==> config.mk <==
export PLATFORM = asap7
export DESIGN_NAME = computer_player_ctrl
export DESIGN_NICKNAME = d
export VERILOG_FILES = /design/src/rtl/cp_pkg.sv /design/src/rtl/cp_tick_gen.sv /design/src/rtl/computer_player_ctrl.sv
export SDC_FILE = /design/constraint.sdc
export NUM_CORES = 1
export LEC_CHECK = 0
export ABC_AREA = 1
export ABC_CLOCK_PERIOD_IN_PS = 490
export BUFFER_PORTS_ARGS = -buffer_cell BUFx4_ASAP7_75t_R
export CAP_MARGIN = 40
export CORE_ASPECT_RATIO = 2
export CORE_UTILIZATION = 49
export CORNER = TC
export DETAILED_ROUTE_END_ITERATION = 10
export PLACE_DENSITY = 0.75
export REMOVE_ABC_BUFFERS = 1
export SLEW_MARGIN = 20
export SYNTH_ARGS = -nofsm -noshare
export SYNTH_HDL_FRONTEND = slang
export SYNTH_SLANG_ARGS = --single-unit
==> constraint.sdc <==
# times in ps, capacitances in fF
create_clock -name clk -period 490 [get_ports clk]
set_clock_uncertainty 10 [all_clocks]
set_input_delay 73.5 -clock clk [delete_from_list [all_inputs] [get_ports clk]]
set_output_delay 73.5 -clock clk [all_outputs]
set_load 1 [all_outputs]
==> src/rtl/cp_pkg.sv <==
// cp_pkg: shared types and widths for the computer tug-of-war opponent
package cp_pkg;
    typedef enum logic [1:0] {IDLE, WAIT, PRESS, COOL} cp_state_t;
    localparam int RND_W = 10;
    localparam int CNT_W = 8;
endpackage

==> src/rtl/cp_tick_gen.sv <==
// cp_tick_gen: decision pacing tick, one pulse every TICK_DIV clocks while run is high
module cp_tick_gen #(
    parameter int TICK_DIV = 16
) (
    input  logic clk,
    input  logic reset,
    input  logic run,
    output logic tick
);
    localparam int W = $clog2(TICK_DIV);
    logic [W-1:0] cnt;
    assign tick = run && cnt == W'(TICK_DIV - 1);
    always_ff @(posedge clk) begin
        if (reset || !run) cnt <= '0;
        else cnt <= tick ? '0 : cnt + 1'b1;
    end
endmodule

==> src/rtl/computer_player_ctrl.sv <==
// computer_player_ctrl: computer opponent that presses on tick hits against a difficulty threshold,
// followed by a fixed cooldown
module computer_player_ctrl
    import cp_pkg::*;
#(
    parameter int TICK_DIV = 16,
    parameter int COOLDOWN = 4
) (
    input  logic             clk,
    input  logic             reset,
    input  logic             enable,
    input  logic [RND_W-1:0] rnd,
    input  logic [RND_W-1:0] difficulty,
    output logic             press,
    output logic             busy,
    output logic [CNT_W-1:0] press_count
);
    localparam int CW = $clog2(COOLDOWN + 1);
    cp_state_t state, state_n;
    logic [CW-1:0] cool;
    logic tick;
    cp_tick_gen #(.TICK_DIV(TICK_DIV)) u_tick (
        .clk  (clk),
        .reset(reset),
        .run  (enable && state != IDLE),
        .tick (tick)
    );
    always_comb begin
        state_n = state;
        case (state)
            IDLE:    state_n = WAIT;
            WAIT:    state_n = tick && rnd < difficulty ? PRESS : WAIT;
            PRESS:   state_n = COOL;
            COOL:    state_n = cool == CW'(1) ? WAIT : COOL;
            default: state_n = IDLE;
        endcase
        if (!enable) state_n = IDLE;
    end
    always_ff @(posedge clk) begin
        if (reset) begin
            state       <= IDLE;
            cool        <= '0;
            press_count <= '0;
        end else begin
            state <= state_n;
            // parking mid-cooldown throws the remainder away
            cool <= !enable ? '0 : state == PRESS ? CW'(COOLDOWN) : state == COOL ? cool - 1'b1 : cool;
            if (state == PRESS && press_count != '1) press_count <= press_count + 1'b1;
        end
    end
    assign press = state == PRESS;
    assign busy  = state == PRESS || state == COOL;
endmodule
==> impl_metrics.yaml, run 1 <==
run_status:
  status: "completed"
pwr:
  vdd_ir_drop_max_uv: 985
  swShare_pct: 24.6
  intPower_mw: 0.0651
  combinationalPowerShare_pct: 19.9
  p_per_area_nw_per_um2: 3870
  p_seq_share_pct: 47.6
  power.total_mw: 0.0863
  p_clk_share_pct: 32.5
  power_switching_mw: 0.0212
  p_leak_nw: 20.3
hold_path:
  holdPathStages: 2
  holdPathEnd: "press_count[2]"
  min_path_type: "input port to flip-flop"
  hold_start: "reset"
synth:
  synthCells: 146
  synth-warning-count: 1
  synth_seq_cells: 17
  synth.avg_cell_area_sq_um: 0.118
  yosysSeqAreaShare_pct: 28.9
  netlist_area_sq_um: 17.2
  ys_types: 23
timing:
  tns_ps: 0
  fin_ws_ps: 205
  finalSetupViolations: 0
  rsz0062_at_grt: "no"
  slew_headroom_pct: 67.1
  final_hold_viol_count: 0
  slew_viol_final: 0
  period_minus_slack_ps: 285
  fmax_mhz: 3510
  period_share_pct: 58.1
  tightest_slew_ps: 105
global_route:
  grt_pass1_vias: 1335
  grt_overflow: 0
  grt_usage_pct: 6.42
  grt_pass1_wl_um: 516
  grt_max_degree: 11
clock_network:
  cts_max_level: 1
  cts_tree: "done"
  cts_root_buf: "BUFx2"
  clock_path_buffers: 2
  cts_buffers: 3
  postCtsSetupBuffers: 0
  path_clk_slew_ps: 32
  clock_sinks: 17
  cts.repair.resized: 0
  clock_latency_ps: 45
  postCtsHoldBufs: 0
detailed_routing:
  postRouteAntennaNets: 0
  vias: 1208
  wl_m4_um: 26
  firstDrtPassIters: 3
  wl_um: 304
  drc_errors: 0
  dr_wl_m3_um: 177
  wl_per_cell_um: 1.27
  drtIter0Drc: 1
  vias_per_cell: 5.03
  m2_length_um: 80
cells_and_area:
  layout-drive-gt1-share_pct: 39.4
  post-route-util_pct: 66.3
  diodes: 0
  final_nets: 204
  design_area_sq_um: 22.3
  fill_cells: 217
  syn2layout_area_growth_pct: 30.0
  final_common_cell: "BUFx4"
  final_cell_mix: "32 x BUFx4, 25 x INVx1, 18 x NOR2x1, 18 x NAND2x1, 17 x DFFHQNx1"
die:
  start_util_pct: 51.0
  die_area_sq_um: 64.2
  core_sq_um: 33.7
  pin_count: 33
  num_rows: 30
  die_x_um: 6.19
  die_height_um: 10.4
placed_design:
  dp_hpwl_um: 269
  gp_congestion: 0.576
  place_area_sq_um: 21.9
  port_buffers: 32
  post-place-ws_ps: 205
worst_setup_path:
  worstReg2RegStart: "press_count[0]"
  reg2reg_depth: 6
  setup.worst_path.class: "flip-flop to flip-flop"
  crit_slowest_cell: "DFFHQNx1"
  worstPathCellList: "OR4x1 -> NOR2x1 -> AO21x1 -> INVx8 -> AO21x2 -> NOR2x2"
  critPathMaxStageDelay_ps: 70
  required_ps: 514
  reg2reg_slack_ps: 205
  startpoint_type: "flip-flop"
  reg2reg_to: "press_count[4]"
  endpoint_kind: "flip-flop"
  worstPathMaxFanout: 8
  worst_ep_arrival_time_ps: 309
run:
  drv_cap: 0
[through the flow]
stage	instances	hold slack, ps
finish	240	36.6
CTS	240	35.8
global placement	236	56.4
global route	240	34.0
floorplan	144	55.1
detailed placement	236	58.4
[cell families after synthesis]
group | synth area share (%)
AND/OR/NAND/NOR | 30.0
adder cells (fa/ha/maj) | 0.764
AO/OA/AOI/OAI | 18.7
buffers and inverters | 9.59
XOR/XNOR | 12.1
flip-flops | 28.9
[state kept, by name, summed over array words and instances (netlist names)]
register	cells
cool	3
press_count	8
state	2
u_tick.cnt	4
[routing by layer]
metal	share of wire (%)	vias up	global-route usage, %
M7	0	-	0
M6	0	0	0
M5	6.3	0	3.50
M4	8.6	21	2.17
M3	58	48	15.4
M2	26	621	9.32
M1	-	518	-
[layout make-up]
cell class	count	area [sq um]	area share (%)
multi-input combinational	99	10.6	47.4
inverter	28	1.36	6.07
timing repair buffer	32	3.27	14.6
tap	60	1.75	7.84
clock buffer	4	0.423	1.89
sequential	17	4.96	22.2
[synth_stat cells, drive strengths merged]
library cell | n | area [sq um]
DFFHQN | 17 | 4.96
NAND3 | 1 | 0.160
OA21 | 6 | 0.612
XOR2 | 11 | 1.76
OA211 | 1 | 0.117
NOR2 | 21 | 2.01
OR3 | 1 | 0.0875
AND3 | 6 | 0.525
OAI21 | 7 | 0.816
INV | 28 | 1.36
AOI21 | 8 | 0.933
OR4 | 1 | 0.102
XNOR2 | 2 | 0.321
AND2 | 6 | 0.525
NOR3 | 1 | 0.160
BUF | 2 | 0.292
AO21 | 8 | 0.729
NAND2 | 18 | 1.57
MAJ | 1 | 0.131
[worst max-delay path by stage]
stage | startpoint | to | slack, ps
6_report | press_count[0] | press_count[4] | 205
5_1_grt | press_count[0] | press_count[4] | 196
4_1_cts | press_count[0] | press_count[4] | 204
3_5_place_dp | press_count[0] | press_count[1] | 205
3_3_place_gp | press_count[0] | press_count[4] | 211
2_1_floorplan | press_count[0] | press_count[4] | 220
[worst max-delay path: cells and delay by family (launching register included)]
family | cells | cell delay, ps
AOI/OAI and AO/OA | 2 | 94
and+or+nand+nor | 3 | 77
DFF | 1 | 70
buffers and inverters | 1 | 20
[power by group through the flow]
stage          combinational (mW)  clock (mW)  sequential [mW]
5_1_grt                    0.0180      0.0294           0.0411
6_report                   0.0172      0.0280           0.0411
4_1_cts                    0.0173      0.0283           0.0411
3_5_place_dp               0.0173           0           0.0429
3_3_place_gp               0.0170           0           0.0429
2_1_floorplan              0.0103           0           0.0429
Note: power is estimated with default switching activity, not from simulation.
==> run 2: changes to the inputs <==
Settings changed: ABC_CLOCK_PERIOD_IN_PS 490 to 250, CORE_UTILIZATION 49 to 48, PLACE_DENSITY 0.75 to 0.77.
Clock period 490 ps to 250 ps, I/O delays scaled along.
==> run 2 against run 1 <==
  * Sequential power is 96% higher
  * Global-route usage down 1.1 points
  * First-iteration DRC count grew to 3.0 times the previous value
  * Power rose by 79%
  * Utilization decreased by 0.67 points
  * Sequential share of layout area fell by 0.50 points
  * Register-to-register slack lost 200 ps
  * Combinational power increased by 96%
  * Via count fell by 0.58%
  * Critical endpoint is now press_count[1]
==> impl_metrics.yaml, run 2 (synthesis gave the netlist of run 1 again) <==
die:
  die_x_um: 6.23
  start_util_pct: 49.4
  pin_count: 33
  core_sq_um: 34.8
  num_rows: 31
  die_height_um: 10.5
  die_area_sq_um: 65.1
timing:
  slew_headroom_pct: 83.4
  fmax_mhz: 4140
  rsz0062_at_grt: "no"
  fin_hold_ws_ps: 13.3
  final_hold_viol_count: 0
  finalSetupViolations: 0
  tightest_slew_ps: 53.2
  period_share_pct: 96.7
  period_minus_slack_ps: 242
  slew_viol_final: 0
pwr:
  swShare_pct: 25.6
  vdd_ir_drop_max_uv: 2120
  p_per_area_nw_per_um2: 6780
  p_clk_share_pct: 26.2
  power_switching_mw: 0.0396
  p_leak_nw: 21.4
  intPower_mw: 0.115
  p_seq_share_pct: 52.0
  combinationalPowerShare_pct: 21.8
detailed_routing:
  firstDrtPassIters: 2
  vias: 1201
  vias_per_cell: 4.84
  drc_errors: 0
  postRouteAntennaNets: 0
  wl_um: 264
  wl_per_cell_um: 1.06
  drtIter0Drc: 3
global_route:
  grt_usage_pct: 5.32
  grt_overflow: 0
  grt_max_degree: 10
  grt_pass1_wl_um: 451
  grt_pass1_vias: 1223
run_status:
  status: "completed"
cells_and_area:
  layout-drive-gt1-share_pct: 41.4
  design_area_sq_um: 22.8
  diodes: 0
  largestRegisters: "press_count x8, u_tick.cnt x4, cool x3"
  syn2layout_area_growth_pct: 32.9
  final_cell_mix: "32 x BUFx4, 25 x INVx1, 18 x NOR2x1, 18 x NAND2x1, 17 x DFFHQNx1"
  final_nets: 210
  top_register: "press_count"
  final_common_cell: "BUFx4"
  post-route-util_pct: 65.6
  largest_register_ffs: 8
clock_network:
  cts_buffers: 3
  clock_path_buffers: 2
  postCtsHoldBufs: 0
  cts_max_level: 1
  postCtsSetupBuffers: 0
  clock_sinks: 17
  path_clk_slew_ps: 29
  cts_tree: "done"
  cts.repair.resized: 0
  cts_root_buf: "BUFx2"
  clock_latency_ps: 43
placed_design:
  dp_hpwl_um: 233
  port_buffers: 32
  place_area_sq_um: 22.5
  gp_congestion: 0.492
worst_setup_path:
  setup.worst_path.class: "flip-flop to flip-flop"
  required_ps: 276
  startpoint_type: "flip-flop"
  worst_ep_arrival_time_ps: 267
  endpoint_kind: "flip-flop"
  worstPathMaxFanout: 8
run:
  drv_cap: 0
hold_path:
  min_path_type: "input port to flip-flop"
## run 2: cell count changes in the layout (fill, tap and decap cells not counted)
cell,before,now
BUFx6f,0,1
BUFx10,1,0
BUFx2,3,4
BUFx3,0,5
## run 2: per-layer routing
metal  global-route usage [%]  vias to the layer above  routed length (um)  part of all wire (%)
M5                       2.21                        0                  18                   6.8
M2                       10.2                      589                  86                    33
M3                       11.0                       58                 132                    50
M6                          0                        0                   0                     0
M7                          0                        -                   0                     0
M4                       2.42                       24                  27                    10
M1                          -                      530                   -                     -
## run 2: path summary, 6_finish.rpt
path,startpoint,endpoint,slack (ps),cells after the start
max,press_count[3],press_count[1],8,7
min,reset,press_count[7],13,3
max reg2reg,press_count[3],press_count[1],8,7
min reg2reg,u_tick.cnt[0],u_tick.cnt[0],56,1
## run 2: worst max-delay path, stage by stage (launching register included)
cell and delay (ps):
DFFHQNx1 58, OR4x1 52, NOR2x1 18, AO21x1 23
BUFx6f 24, INVx8 11, AO21x2 28, NOR2x2 9
## run 2: power by group through the flow
| stage | combinational, mW | sequential (mW) | clock (mW) |
|---|---|---|---|
| global route | 0.0355 | 0.0805 | 0.0427 |
| global placement | 0.0335 | 0.0840 | 0 |
| detailed placement | 0.0339 | 0.0841 | 0 |
| floorplan | 0.0201 | 0.0840 | 0 |
| finish | 0.0337 | 0.0805 | 0.0405 |
| CTS | 0.0340 | 0.0805 | 0.0413 |
## run 2: layout make-up
| type | instances | area, sq um |
|---|---|---|
| timing repair buffer | 38 | 3.85 |
| clock buffer | 4 | 0.292 |
| multi-input combinational | 99 | 10.6 |
| fill | 217 | 12.0 |
| inverter | 28 | 1.36 |
| sequential | 17 | 4.96 |
| tap | 62 | 1.81 |
## run 2: stage by stage
stage               worst slack [ps]  power [mW]  TNS, ps  cells
floorplan                      -19.5       0.104    -39.0    144
global placement                9.91       0.118        0    244
detailed placement              6.26       0.118        0    244
CTS                             8.54       0.156        0    248
global route                    1.22       0.159        0    248
finish                          8.23       0.155        0    248
==> run 3: changes to the inputs <==
Settings changed: ABC_CLOCK_PERIOD_IN_PS 250 to 270, CORE_UTILIZATION 48 to 49, PLACE_DENSITY 0.77 to 0.75.
Clock period 250 ps to 270 ps, I/O delays scaled along.
==> run 3 against run 2 <==
  * Count of clock-buffer cells in the layout is the same
  * Fmax down 7.3%
  * Register-to-register slack barely moved
  * Power increased by 1.0%
  * Hold slack worse by 8.5 ps
  * Routed wire length is 13% higher
  * Non-clock buffer count unchanged
  * Setup slack gained 0.83 ps
==> impl_metrics.yaml, run 3 (synthesis gave the netlist of run 1 again) <==
run_status:
  status: "completed"
worst_setup_path:
  worst_ep_arrival_time_ps: 293
  reg2reg_to: "press_count[4]"
  worstReg2RegStart: "press_count[0]"
  setup.worst_path.class: "flip-flop to flip-flop"
  startpoint_type: "flip-flop"
  reg2reg_depth: 6
  required_ps: 303
  reg2reg_slack_ps: 9
  worstPathMaxFanout: 5
  endpoint_kind: "flip-flop"
clock_network:
  cts_root_buf: "BUFx2"
  path_clk_slew_ps: 31
  cts_tree: "done"
  clock_sinks: 17
  clock_latency_ps: 45
  clock_path_buffers: 2
  cts_buffers: 3
  cts.repair.resized: 0
  cts_max_level: 1
timing:
  slew_viol_final: 0
  slew_headroom_pct: 81.2
  tightest_slew_ps: 60.1
  finalSetupViolations: 0
  tns_ps: 0
  rsz0062_at_grt: "no"
  final_hold_viol_count: 0
  fmax_mhz: 3830
  fin_hold_ws_ps: 4.76
  period_minus_slack_ps: 261
  period_share_pct: 96.6
global_route:
  grt_usage_pct: 6.42
  grt_overflow: 0
  grt_pass1_vias: 1378
  grt_pass1_wl_um: 530
  grt_max_degree: 11
die:
  die_area_sq_um: 64.2
  pin_count: 33
  die_height_um: 10.4
  die_x_um: 6.19
  num_rows: 30
  core_sq_um: 33.7
  start_util_pct: 51.0
detailed_routing:
  vias: 1231
  drtIter0Drc: 5
  wl_um: 298
  wl_m4_um: 18
  vias_per_cell: 5.00
  m2_length_um: 89
  postRouteAntennaNets: 0
  dr_wl_m3_um: 174
  wl_per_cell_um: 1.21
  drc_errors: 0
  firstDrtPassIters: 2
  top_layer_used: "M5"
cells_and_area:
  final_cell_mix: "32 x BUFx4, 25 x INVx1, 18 x NOR2x1, 18 x NAND2x1, 17 x DFFHQNx1"
  diodes: 0
  largestRegisters: "press_count x8, u_tick.cnt x4, cool x3"
  final_common_cell: "BUFx4"
  final_nets: 210
  top_register: "press_count"
  largest_register_ffs: 8
  layout-drive-gt1-share_pct: 41.4
  syn2layout_area_growth_pct: 33.0
hold_path:
  min_path_type: "input port to flip-flop"
  hold_start: "reset"
  holdPathEnd: "press_count[2]"
  holdPathStages: 2
placed_design:
  gp_congestion: 0.540
  dp_hpwl_um: 275
  port_buffers: 32
pwr:
  vdd_ir_drop_max_uv: 2630
  p_per_area_nw_per_um2: 6840
  p_leak_nw: 21.5
run:
  drv_cap: 0
run 3: final cells by class:
type,count,area (sq um)
well taps,60,1.75
fillers,194,10.8
repair buffers,38,3.79
flip-flops and latches,17,4.96
clock buffers,4,0.423
multi-input cells,99,10.6
inverters,28,1.36
run 3: worst max path at each step:
stage,startpoint,to,slack [ps],cells past startpoint
2_1_floorplan,press_count[0],press_count[4],0.5,6
3_3_place_gp,press_count[0],press_count[2],14,6
3_5_place_dp,press_count[0],press_count[2],9,6
4_1_cts,press_count[0],press_count[4],5,6
5_1_grt,press_count[0],press_count[4],0.9,6
6_report,press_count[0],press_count[4],9,6
run 3: routing by layer:
metal | vias up | track usage, %
M4 | 20 | 2.03
M3 | 48 | 15.1
M5 | 0 | 2.87
M6 | 0 | 0
M7 | - | 0
M1 | 530 | -
M2 | 633 | 10.5
run 3: metrics by stage:
stage                     instances  area [sq um]  power [mW]  utilization (%)  setup slack (ps)
after floorplan                 144          16.9      0.0964                -             0.485
after global placement          241          22.3       0.109             66.3              14.0
after detailed placement        241          22.3       0.109             66.3              9.13
after CTS                       245          22.8       0.157             67.6              5.28
after global routing            246          22.8       0.160             67.8             0.927
final                           246          22.8       0.156             67.8              9.06
run 3: where the power goes:
part	internal, mW	switching (mW)
combinational	0.0169	0.0142
sequential	0.0742	0.000334
clock	0.0269	0.0237
total	0.118	0.0382
run 3: worst max-delay path: stages (launching register included):
cell and delay [ps]:
DFFHQNx1 68, OR4x1 51, NOR2x1 17, AO21x1 42, BUFx3 31, OA21x2 26
NOR2x2 11
run 3: timing repair:
action | CTS | global route
endpoints found under the hold margin | 0 | 0
hold buffers | 0 | 0
setup buffers | 0 | 1
endpoints found under the setup margin | 0 | 2
